### src/rtl/pwm_pkg.sv
// Shared definitions for the PWM peripheral: SPI command decode FSM
// encoding, command byte bit positions and the register file map.
package pwm_pkg;

    localparam int unsigned BYTE_W      = 8;
    localparam int unsigned ADDR_W_DEF  = 6;
    localparam int unsigned ADDR_LIM_DEF = 20;

    // Command byte: [7] = R/W (1 = write), [6] = hl, [ADDR_W-1:0] = address
    localparam int unsigned CMD_RW_BIT = 7;
    localparam int unsigned CMD_HL_BIT = 6;

    typedef enum logic [1:0] {
        S_CMD  = 2'd0,
        S_RD   = 2'd1,
        S_DATA = 2'd2
    } dec_state_t;

    // Register file map (20 mapped addresses, 0..19)
    localparam logic [5:0] REG_CTRL     = 6'd0;
    localparam logic [5:0] REG_STATUS   = 6'd1;
    localparam logic [5:0] REG_PRESCALE = 6'd2;
    localparam logic [5:0] REG_PERIOD   = 6'd3;
    localparam logic [5:0] REG_DUTY0    = 6'd4;
    localparam logic [5:0] REG_DUTY7    = 6'd11;
    localparam logic [5:0] REG_PHASE0   = 6'd12;
    localparam logic [5:0] REG_PHASE7   = 6'd19;

endpackage : pwm_pkg

### src/rtl/instr_decode.sv
// instr_decode: decodes two-byte SPI frames (command byte, data byte) coming
// from the SPI bridge into single-cycle read/write strobes for the PWM
// register file, and returns read data to the bridge transmit byte.
//
// Ports:
//   clk, rst_n        clock, asynchronous active-low reset
//   cs_n              synchronised chip select; high aborts the frame
//   byte_sync,data_in received-byte strobe and byte from the bridge
//   data_out          byte shifted out on MISO during the next byte slot
//   read, write       one-cycle register strobes (never both high)
//   addr, hl          register address and byte-lane select
//   data_read         register file read data (combinational from addr)
//   data_write        write data, valid while write is high
//   err               sticky illegal-address flag
//
// Build option: define INSTR_DECODE_ERR_EN to reject addresses >= ADDR_LIMIT
// (strobe suppressed, reads return 8'h00, err set until reset). Without it
// err is tied low and every address is passed through.
module instr_decode
    import pwm_pkg::*;
#(
    parameter int unsigned ADDR_W     = ADDR_W_DEF,
    parameter int unsigned ADDR_LIMIT = ADDR_LIM_DEF
) (
    input  logic              clk,
    input  logic              rst_n,
    input  logic              cs_n,
    input  logic              byte_sync,
    input  logic [7:0]        data_in,
    output logic [7:0]        data_out,
    output logic              read,
    output logic              write,
    output logic [ADDR_W-1:0] addr,
    output logic              hl,
    input  logic [7:0]        data_read,
    output logic [7:0]        data_write,
    output logic              err
);

    // Reject out-of-range parameters at elaboration
    if (ADDR_W < 1 || ADDR_W > 6 || ADDR_LIMIT < 1) begin : g_param_check
        $error("instr_decode: ADDR_W must be 1..6 and ADDR_LIMIT >= 1");
    end

    dec_state_t r_state;
    logic       r_rw;
    logic       r_illegal;

    logic              w_frame_byte;
    logic [ADDR_W-1:0] w_cmd_addr;
    logic              w_illegal;

    assign w_frame_byte = byte_sync & ~cs_n;
    assign w_cmd_addr   = data_in[ADDR_W-1:0];

`ifdef INSTR_DECODE_ERR_EN
    assign w_illegal = 32'(w_cmd_addr) >= ADDR_LIMIT;

    // Sticky error: set on any illegal command byte, cleared only by reset
    always_ff @(posedge clk or negedge rst_n) begin
        if (!rst_n) begin
            err <= 1'b0;
        end else if (r_state == S_CMD && w_frame_byte && w_illegal) begin
            err <= 1'b1;
        end
    end
`else
    assign w_illegal = 1'b0;
    assign err       = 1'b0;
`endif

    // Frame FSM with registered strobes and datapath outputs
    always_ff @(posedge clk or negedge rst_n) begin
        if (!rst_n) begin
            r_state    <= S_CMD;
            r_rw       <= 1'b0;
            r_illegal  <= 1'b0;
            data_out   <= 8'h00;
            read       <= 1'b0;
            write      <= 1'b0;
            addr       <= '0;
            hl         <= 1'b0;
            data_write <= 8'h00;
        end else begin
            read  <= 1'b0;
            write <= 1'b0;
            case (r_state)
                S_CMD: begin
                    if (w_frame_byte) begin
                        addr      <= w_cmd_addr;
                        hl        <= data_in[CMD_HL_BIT];
                        r_rw      <= data_in[CMD_RW_BIT];
                        r_illegal <= w_illegal;
                        if (data_in[CMD_RW_BIT]) begin
                            r_state <= S_DATA;
                        end else begin
                            read    <= ~w_illegal;
                            r_state <= S_RD;
                        end
                    end
                end
                S_RD: begin
                    // addr is stable here, so data_read reflects the target
                    data_out <= r_illegal ? 8'h00 : data_read;
                    r_state  <= S_DATA;
                end
                S_DATA: begin
                    if (w_frame_byte) begin
                        if (r_rw && !r_illegal) begin
                            write      <= 1'b1;
                            data_write <= data_in;
                        end
                        r_state <= S_CMD;
                    end
                end
                default: r_state <= S_CMD;
            endcase
            // Chip select deassertion aborts the frame from any state
            if (cs_n) begin
                r_state <= S_CMD;
            end
        end
    end

endmodule : instr_decode

### config.mk
export PLATFORM = ihp-sg13g2
export DESIGN_NAME = instr_decode
export DESIGN_NICKNAME = d
export VERILOG_FILES = /design/src/rtl/pwm_pkg.sv /design/src/rtl/instr_decode.sv
export SDC_FILE = /design/constraint.sdc
export NUM_CORES = 1
export LEC_CHECK = 0
export CORE_MARGIN = 24
export CORE_UTILIZATION = 50
export CTS_BUF_LIST = sg13g2_buf_8
export DETAILED_ROUTE_END_ITERATION = 10
export DONT_BUFFER_PORTS = 1
export PLACE_DENSITY = 0.69
export SYNTH_ARGS = -nofsm -noshare
export SYNTH_HDL_FRONTEND = slang
export SYNTH_SLANG_ARGS = --single-unit
### constraint.sdc
create_clock -name clk -period 1.1 [get_ports clk]
set_input_delay 0.275 -clock clk [delete_from_list [all_inputs] [get_ports clk]]
set_output_delay 0.275 -clock clk [all_outputs]
set_load 0.01 [all_outputs]
# After elaboration in Yosys (flattened, before gate mapping)
# Index checks and enable logic that the tools add are counted.
# classes
eq_ne	4
muxes	11
bitwise	2
reduce_logical	4
# op_table
cell	count
$mux W2	4
$mux W1	6
$ne A3 B3 Y1 const B	2
$pmux W2 S3	1
$reduce_and A2 Y1	2
$reduce_and A3 Y1	1
$eq A2 B1 Y1 const B	1
$eq A2 B2 Y1 const B	1
$logic_not A2 Y1	1
$and A1 B1 Y1	1
$not A1 Y1	1
# totals
regBits	28
output_inout_bits	26

# Longest topological paths before layout
# Gate-level depths: netlist of the first run.
# depth
depth_word	5
depth_mapped	4
depth_no_buf	3

# Worst setup path before layout of the first run
# OpenSTA, ideal clock, no wires.
# synth_timing
path_type	input to register
start	input cs_n
end	register addr[0]
arrival_ns	0.706
setup_slack_ns	0.272
path_stages	3
n_path_buf	1
cell_sequence	nor4_2 > buf_4 > mux2_1
# synth_via
elab_chain_cells	3
# synth_lines
item	line_no	text
start, declared	instr_decode.sv:27	input logic cs_n,
$not A1 Y1	instr_decode.sv:53	assign w_frame_byte = byte_sync & ~cs_n;
$and A1 B1 Y1	instr_decode.sv:53	
$reduce_and A2 Y1 (no line)	-	
end signal, assigned	instr_decode.sv:90	addr <= w_cmd_addr;
end, declared	instr_decode.sv:33	output logic [ADDR_W-1:0] addr,
# Every way passes these cells.
# A chain may end at the register's enable or synchronous reset.

# Worst setup path in the final report of the first run
# layout_timing
start	register r_state[0]
end	register data_out[5]
# layout_via
elab_chain_cells	1
# layout_lines
item	line_no	text
start, declared	instr_decode.sv:45	dec_state_t r_state;
start signal, assigned	instr_decode.sv:75	r_state <= S_CMD;
start signal, assigned	instr_decode.sv:95	r_state <= S_DATA;
start signal, assigned	instr_decode.sv:98	r_state <= S_RD;
$eq A2 B1 Y1	instr_decode.sv:87	case (r_state)
end signal, assigned	instr_decode.sv:104	data_out <= r_illegal ? 8'h00 : data_read;
end, declared	instr_decode.sv:30	output logic [7:0] data_out,
# Every way passes these cells.

==> results.md, run 1 <==
Setup path:
- STA puts the critical path data required time at between 1 and 1.5 ns.
- The worst setup path is of the reg2reg kind.
- The most critical setup path has its startpoint at r_state[0]$_DFFE_PN0P_.
- The number of buffers and inverters on the critical path is 1.
- The slowest stage cell on the critical path is sg13g2_dfrbpq_1.
- The worst register-to-register path begins at r_state[0]$_DFFE_PN0P_.
- For the worst setup path, the data arrival time is 0.91 ns.
- The end of the critical path is data_out[5]$_DFFE_PN0P_.
- The category of the worst setup path launch point is a register.
- Traced cell by cell, the critical path runs through nor2b_1 -> buf_1 -> mux2_1.
- The kind of capture point of the worst setup path is a register.
- On the worst path, the slowest cell contributes a delay of roughly 0.23 ns.
- In this run the register-to-register setup slack is 0.21 ns.
- The number of cells on the worst reg-to-reg path is 3.
- In this run the number of cells on the critical path is 3.
- In this design, the largest share of critical-path delay is due to flip-flops.
- The endpoint identified for the worst register-to-register timing path is data_out[5]$_DFFE_PN0P_.
- Along the worst path, the maximum fanout reaches 8.

Routing:
- Wire segments on Metal4 add up to 11 µm in the final route.
- The length of routed wiring on Metal2 is about 1500 µm.
- Summed over all layers, the routed wires come to around 3300 µm.
- After detailed routing, the average wire length per cell comes to between 40 and 50 µm.
- In this run, the number of DRC markers left after iteration 0 of detailed routing was 23.
- After detailed routing, the number of remaining DRC violations is 0.
- The highest routed metal layer is Metal4.
- The routed design uses ~1700 µm of Metal3 wire.
- The routed layout has 513 vias.
- In the routed layout, each cell is associated on average with a via count of slightly below 7.
- The first-pass iteration count of the detailed router is 2.
- The remaining number of nets flagged by the antenna check after routing is 0.

Floorplanning:
- In this run the standard cell core region covers ~3800 µm².
- The die is ~110 µm tall.
- 46 I/O pins were placed.
- The row count is 16.
- The initial utilization of the core area, before any placement, comes to 0.521.
- The die footprint is between 10000 and 15000 µm².
- Tap insertion was completed with 0 tapcells.
- From left edge to right edge, the die measures 111 µm.

Clock tree:
- The post-CTS repair timing setup buffer count is 0.
- The cell sitting at the root of the clock tree is a sg13g2_buf_8.
- Hold repair after CTS inserted 0 buffers.
- After clock tree synthesis, the repair step resized 0 gates.
- TritonCTS built the clock tree.
- The H-tree generated during clock tree synthesis spans 2 levels.
- The number of buffers between clock root and the deepest sink is 2.
- The clock edge transition at the registers on the reported setup and hold paths is around 0.030 ns.
- At the later pin of the worst-skew pair, clock insertion delay measures ~0.14 ns.
- Buffers inserted during clock tree synthesis total 5.
- The sink count of the clock tree is 28.

STA:
- Of the available clock period, the critical path in the final layout requires 0.811.
- Setup repair after global routing left no endpoint under its margin.
- Measured against its own limit, the worst slew margin works out to 0.917.
- The total count of hold-check failures in the final report is 0.
- Setup violations remaining at the end of the flow were counted as 0.
- The actual slew at the worst max-slew pin is between 0.2 and 0.25 ns.
- The setup total negative slack is 0 ns.
- The fmax is 1.12 GHz.
- The time the final worst path needs with I/O delays and setup is just under 0.9 ns.
- The number of max-slew violations in the final report came to 0.
- For the final database, setup skew stands at about 0.0017 ns.
- The number of max-fanout violations in the final report is 0.
- The post-route worst hold slack is between 0.15 and 0.2 ns.

Pwr:
- The fraction of power consumed by combinational cells is 0.063.
- Summed over all nets, the switching power comes to approximately 0.00041 W.
- Of the total power, the share spent switching nets is 0.160.
- IR analysis of the VDD net gives a maximum drop of about 5.6 mV.
- The standby leakage power is around 120 nW.
- The sequential power share is 0.723.
- Of the total power, the clock network draws 0.214.
- The design internal power is around 0.0022 W.
- For this design the ratio of total power to cell area is approximately 1200 nW/µm².

Synthesis:
- Of the total synthesized cell area, the portion taken by AND, OR, NAND and NOR gates is 0.0467.
- The post-synthesis xor/xnor area fraction is 0.
- For this run, the number of Yosys warnings is 1.
- The multiplexer share of the synthesized area is 0.220.
- The post-synthesis compound-gate area fraction is 0.00916.
- After technology mapping, the gate count stands at just under 70.
- When the netlist entered floorplanning its net count stood at around 90.
- The sequential element share of the synthesized area is 0.692.
- Counting flops and latches in the post-synthesis netlist gives 28.
- The average instance in the mapped netlist occupies 28.7 µm².
- The synthesized netlist occupies a cell area of between 1500 and 2000 µm².
- Counting distinct cell types in the post-synthesis netlist gives 14.
- After synthesis, the largest family of logic cells by area is multiplexers.

Placement:
- The congestion estimate from routability-driven global placement came to between 0.5 and 0.6.
- The HPWL reported at the end of detailed placement is 2630 µm.
- The number of port buffers is 0.

Flow run:
- The number of maximum-capacitance constraint violations is 0.

Cells and area:
- The number of antenna diodes in the final layout is 0.
- In the final layout, the share of cells above drive strength 1 is 0.107.
- Leaving out fill and tap cells, the most frequent cell in the layout is sg13g2_dfrbpq_1.
- In the layout the commonest cells are 28 x sg13g2_dfrbpq_1, 24 x sg13g2_mux2_1, 5 x sg13g2_buf_8.
- The number of nets in the finished design is a little under 100.
- The final standard cell utilization of the core is 0.550.
- From synthesis to final layout, the design area changed by 5.59%.

Hold path:
- The path class of the tightest hold or removal check is in2reg.
- The worst hold path startpoint is data_in[7].

Global route:
- The first global-routing pass estimated 4870 µm of wire.
- The initial antenna violation count is 0.
- Across every metal layer, demand over resource in global routing totals 0.0388.
- Entering global routing, the biggest net connects 29 pins.
- For this run the aggregate overflow at the end of global routing stands at 0.
- The via count of the first global-routing pass is around 580.

Run status:
- The flow ran to the end, and the final reports show no timing, DRC or antenna violations.
-- metrics by stage --
stage | worst slack, ns | cell area (µm²) | total power, W | instances
floorplan | 0.272 | 1980 | 0.00197 | 69
global placement | 0.173 | 1970 | 0.00204 | 70
detailed placement | 0.155 | 1970 | 0.00204 | 70
CTS | 0.202 | 2090 | 0.00259 | 75
global route | 0.132 | 2090 | 0.00267 | 75
finish | 0.208 | 2090 | 0.00256 | 75
-- area by class of cell --
type,instances,area (µm²)
inverter,2,10.9
fill,183,1710
clock buffer,5,118
sequential,28,1370
tie,1,7.26
timing repair buffer,5,38.1
multi-input combinational,34,546
-- synthesized netlist by cell type --
master           number  area share
sg13g2_buf_4          2       0.015
sg13g2_buf_1          1      0.0037
sg13g2_mux2_1        24        0.22
sg13g2_or2_1          1      0.0046
sg13g2_inv_1          2      0.0055
sg13g2_buf_2          1      0.0046
sg13g2_nor2_2         1      0.0055
sg13g2_nand4_1        1      0.0055
sg13g2_nand3b_1       1      0.0064
sg13g2_tielo          1      0.0037
sg13g2_nor2b_1        3       0.014
sg13g2_a21oi_1        2      0.0092
sg13g2_nor4_2         1       0.011
sg13g2_dfrbpq_1      28        0.69
-- metal layers --
| metal | GRT usage | vias up |
|---|---|---|
| Metal3 | 0.0728 | 2 |
| Metal4 | 0 | 0 |
| Metal1 | - | 274 |
| Metal2 | 0.0834 | 237 |
| Metal5 | 0 | - |
-- worst register-to-register path, stage delays in order, from the launching register on --
cell and delay (ns):
sg13g2_dfrbpq_1 0.23, sg13g2_nor2b_1 0.12, sg13g2_buf_1 0.21, sg13g2_mux2_1 0.22
-- how the worst min path moves through the flow --
stage	cells past startpoint	end
2_1_floorplan	1	r_rw$_DFFE_PN0P_
3_3_place_gp	1	r_rw$_DFFE_PN0P_
3_5_place_dp	1	r_rw$_DFFE_PN0P_
4_1_cts	1	r_state[1]$_DFFE_PN0P_
5_1_grt	1	read$_DFF_PN0_
6_report	1	r_state[0]$_DFFE_PN0P_
-- power by group through the flow --
| stage | sequential, W | combinational (W) | clock, W |
|---|---|---|---|
| finish | 0.00185 | 0.000161 | 0.000550 |
| global route | 0.00189 | 0.000177 | 0.000599 |
| CTS | 0.00187 | 0.000162 | 0.000559 |
| detailed placement | 0.00188 | 0.000164 | 0 |
| global placement | 0.00188 | 0.000158 | 0 |
| floorplan | 0.00182 | 0.000148 | 0 |
-- cell families (layout without fill, tap and decap cells) --
family          after synthesis  in the layout
simple gates                  8              8
other cells                   1              1
buf+inv                       6             12
compound gates                2              2
flops                        28             28
mux                          24             24
-- registers in the layout, summed over array words and instances, names as in the netlist --
register,flops
data_out,8
data_write,8
addr,6
r_state,2
hl,1
r_rw,1
read,1
write,1
(Power assumes the default switching activity.)
==> run 2, diff against run 1 <==
--- a/config.mk
+++ b/config.mk
@@ -10,7 +10,7 @@
 export CTS_BUF_LIST = sg13g2_buf_8
 export DETAILED_ROUTE_END_ITERATION = 10
 export DONT_BUFFER_PORTS = 1
-export PLACE_DENSITY = 0.69
+export PLACE_DENSITY = 0.72
 export SYNTH_ARGS = -nofsm -noshare
 export SYNTH_HDL_FRONTEND = slang
 export SYNTH_SLANG_ARGS = --single-unit
==> constraint.sdc (replaced) <==
create_clock -name clk -period 0.8 [get_ports clk]
set_input_delay 0.2 -clock clk [delete_from_list [all_inputs] [get_ports clk]]
set_output_delay 0.2 -clock clk [all_outputs]
set_load 0.01 [all_outputs]
==> results.md, run 2 (same netlist as run 1, synthesis figures left out) <==
Clock tree:
- The number of buffers between clock root and the deepest sink is 2 (unchanged).
- The number of buffers created by CTS is 5 (unchanged).
- The sink count of the clock tree was 28 (unchanged).
- The post-CTS repair timing setup buffer count was 0 (unchanged).
- The clock tree from TritonCTS is done (unchanged).
- The clock edge transition at the registers on the reported setup and hold paths is 0.03 ns (about the same).
- The clock latency reported for the late side of the worst-skew pair is 0.14 ns (about the same).
- The total of hold buffers inserted after clock tree synthesis came to 0 (unchanged).
- The number of levels in the clock H-tree came to 2 (unchanged).
- The root buffer cell is sg13g2_buf_8 (unchanged).

Setup path:
- The category of the worst setup path launch point is a register (unchanged).
- The data arrival time of the worst path was 0.86 ns (was 0.91 ns).
- The data required time of the critical path is 0.83 ns (was 1.12 ns).
- The kind of critical path was reg2reg (unchanged).
- Critical path cell sequence: nor4_2 -> buf_4 -> mux2_1 (was nor2b_1 -> buf_1 -> mux2_1).
- The kind of capture point of the worst setup path is a register (unchanged).
- The peak fanout along the critical path is 6 (was 8).
- The slowest stage cell on the critical path is sg13g2_dfrbpq_2 (was sg13g2_dfrbpq_1).
- The maximum single-stage delay on the critical path is 0.20 ns (was 0.23 ns).

Routing:
- The first-pass iteration count of the detailed router is 2 (unchanged).
- The via density per instance is 6.87 (was 6.84).
- The count of routing violations after the opening detailed-route iteration came to 36 (was 23).
- The average detailed-routed wire length per instance was 43.3 µm (was 43.8 µm).
- The total DRC errors in the routed layout is 0 (unchanged).
- The remaining number of nets flagged by the antenna check after routing was 0 (unchanged).
- The via count of the routed design is 529 (was 513).
- The final routed wirelength across all metal layers was 3330 µm (was 3290 µm).

STA:
- The post-route fraction of the period consumed by the critical path came to 1.04 (was 0.811).
- The clock skew is 0.00136 ns (was 0.00170 ns).
- The time the final worst path needs with I/O delays and setup was 0.831 ns (was 0.892 ns).
- The fmax is 1.20 GHz (was 1.12 GHz).
- The number of setup violations in the final report is 11 (was 0).
- The number of max-fanout violations in the final report was 0 (unchanged).
- The total count of hold-check failures in the final report is 0 (unchanged).
- The actual slew at the worst max-slew pin is 0.170 ns (was 0.209 ns).
- The worst-case headroom to the max-slew limit came to 0.932 (was 0.917).
- The number of max-slew violations in the final report was 0 (unchanged).
- RSZ-0062 raised after global routing: true (was false).
- The least setup slack across all paths after layout came to -0.0312 ns (was 0.208 ns).

Cells and area:
- The number of antenna repair diodes was 0 (unchanged).
- Registers with the highest flip-flop counts: data_out (8), data_write (8), addr (6) (unchanged).
- The most frequent standard cell in the layout excluding fill and tap cells is sg13g2_dfrbpq_1 (unchanged).
- The fraction of layout cells with a size suffix above 1 is 0.169 (was 0.107).
- The number of nets in the finished design is 99 (was 97).
- The final-layout fill cell count is 191 (was 183).
- The final instance area is 2140 µm² (was 2090 µm²).
- Top library cells by usage in the layout, fill and taps aside: 27 x sg13g2_dfrbpq_1, 24 x sg13g2_mux2_1, 6 x sg13g2_buf_8 (was 28 x sg13g2_dfrbpq_1, 24 x sg13g2_mux2_1, 5 x sg13g2_buf_8).
- The synthesis-to-finish area growth is 7.78% (was 5.59%).
- The final standard cell utilization of the core came to 0.562 (was 0.550).

Pwr:
- The power per standard cell area is 1660 nW/µm² (was 1230 nW/µm²).
- The standby leakage power was 119 nW (was 124 nW).
- The peak supply drop is 7.69 mV (was 5.65 mV).

Global route:
- The total track usage came to 0.0404 (was 0.0388).
- The initial antenna violation count is 0 (unchanged).
- The via count of the first global-routing pass is 616 (was 579).
- The total grt overflow came to 0 (unchanged).
- The wire length of the first global-routing pass was 4970 µm (was 4870 µm).
- The largest net degree at the start of global routing is 29 (unchanged).

Run status:
- Outcome: finished, violations left (was finished clean).
- The checks that failed: negative setup slack.

Hold path:
- The worst min-delay path category was in2reg (unchanged).

Flow run:
- The number of maximum-capacitance constraint violations is 0 (unchanged).

Placement:
- The placed instance area came to 2010 µm² (was 1970 µm²).
- The number of port buffers is 0 (unchanged).
- The worst setup slack before clock tree synthesis came to -0.0412 ns (was 0.155 ns).
- The HPWL reported at the end of detailed placement is 2690 µm (was 2630 µm).
- The routability-driven placement congestion ratio was 0.551 (was 0.546).

Floorplanning:
- The number of tap cells added at floorplan is 0 (unchanged).
- The horizontal die dimension is 111 µm (unchanged).
- The row count is 16 (unchanged).
- The number of primary I/O pins is 46 (unchanged).
- The core footprint was 3800 µm² (unchanged).
- The die footprint is 12300 µm² (unchanged).
- The height of the chip is 111 µm (unchanged).
- The starting density of the core came to 0.521 (unchanged).
## run 2: cell types whose count changed in the layout (fill, tap and decap cells not counted)
cell             change
sg13g2_dfrbpq_2      +1
sg13g2_buf_8         +1
sg13g2_buf_2         +2
sg13g2_buf_4         +1
sg13g2_buf_1         -2
sg13g2_dfrbpq_1      -1
## run 2: power breakdown
part / internal, W / switching (W)
combinational: 0.000177 / 0.0000546
clock: 0.000461 / 0.000299
sequential: 0.00233 / 0.000224
## run 2: worst max-delay path, delay by kind of cell, from the launching register on
kind | cells | cell delay (ns)
and+or+nand+nor | 1 | 0.19
muxes | 1 | 0.16
buffers and inverters | 1 | 0.17
DFF | 1 | 0.20
## run 2: path summary, 6_finish.rpt
kind / startpoint / to / slack (ns) / cells past startpoint
worst max-delay path: r_state[0]$_DFFE_PN0P_ / r_rw$_DFFE_PN0P_ / -0.03 / 3
worst min-delay path: cs_n / r_state[1]$_DFFE_PN0P_ / 0.11 / 1
worst max register to register: r_state[0]$_DFFE_PN0P_ / r_rw$_DFFE_PN0P_ / -0.03 / 3
worst min register to register: r_rw$_DFFE_PN0P_ / r_rw$_DFFE_PN0P_ / 0.33 / 1
max in group asynchronous: rst_n / data_out[5]$_DFFE_PN0P_ / 0.62 / 0
min in group asynchronous: rst_n / data_write[5]$_DFFE_PN0P_ / 0.15 / 0
## run 2: repair_timing
action | 4_1_cts | 5_1_grt
gates cloned | 0 | 0
endpoints found under the setup margin | 16 | 25
pin swaps | 2 | 1
resized for setup | 1 | 1
## run 2: layout make-up
class                      instances  area (µm²)  share of cell area
inverter                           2        10.9             0.00510
clock buffer                       5         118              0.0552
timing repair buffer               7        79.8              0.0374
multi-input combinational         34         546               0.256
sequential                        28        1370               0.643
tie                                1        7.26             0.00340
## run 2: routing by layer
| layer | routed length [µm] | up-vias | GRT usage |
|---|---|---|---|
| Metal5 | 0 | - | 0 |
| Metal4 | 24 | 0 | 0 |
| Metal3 | 1720 | 2 | 0.0740 |
| Metal2 | 1590 | 249 | 0.0892 |
| Metal1 | - | 278 | - |
## run 2: per-stage QoR
| stage | power, W | instances | setup TNS [ns] | hold slack, ns |
|---|---|---|---|---|
| after CTS | 0.00359 | 77 | -0.161 | 0.103 |
| after detailed placement | 0.00282 | 72 | -0.304 | 0.257 |
| after global placement | 0.00281 | 72 | -0.144 | 0.255 |
| final | 0.00355 | 77 | -0.194 | 0.107 |
| after global routing | 0.00369 | 77 | -0.990 | 0.0951 |
| after floorplan | 0.00270 | 69 | 0 | 0.253 |
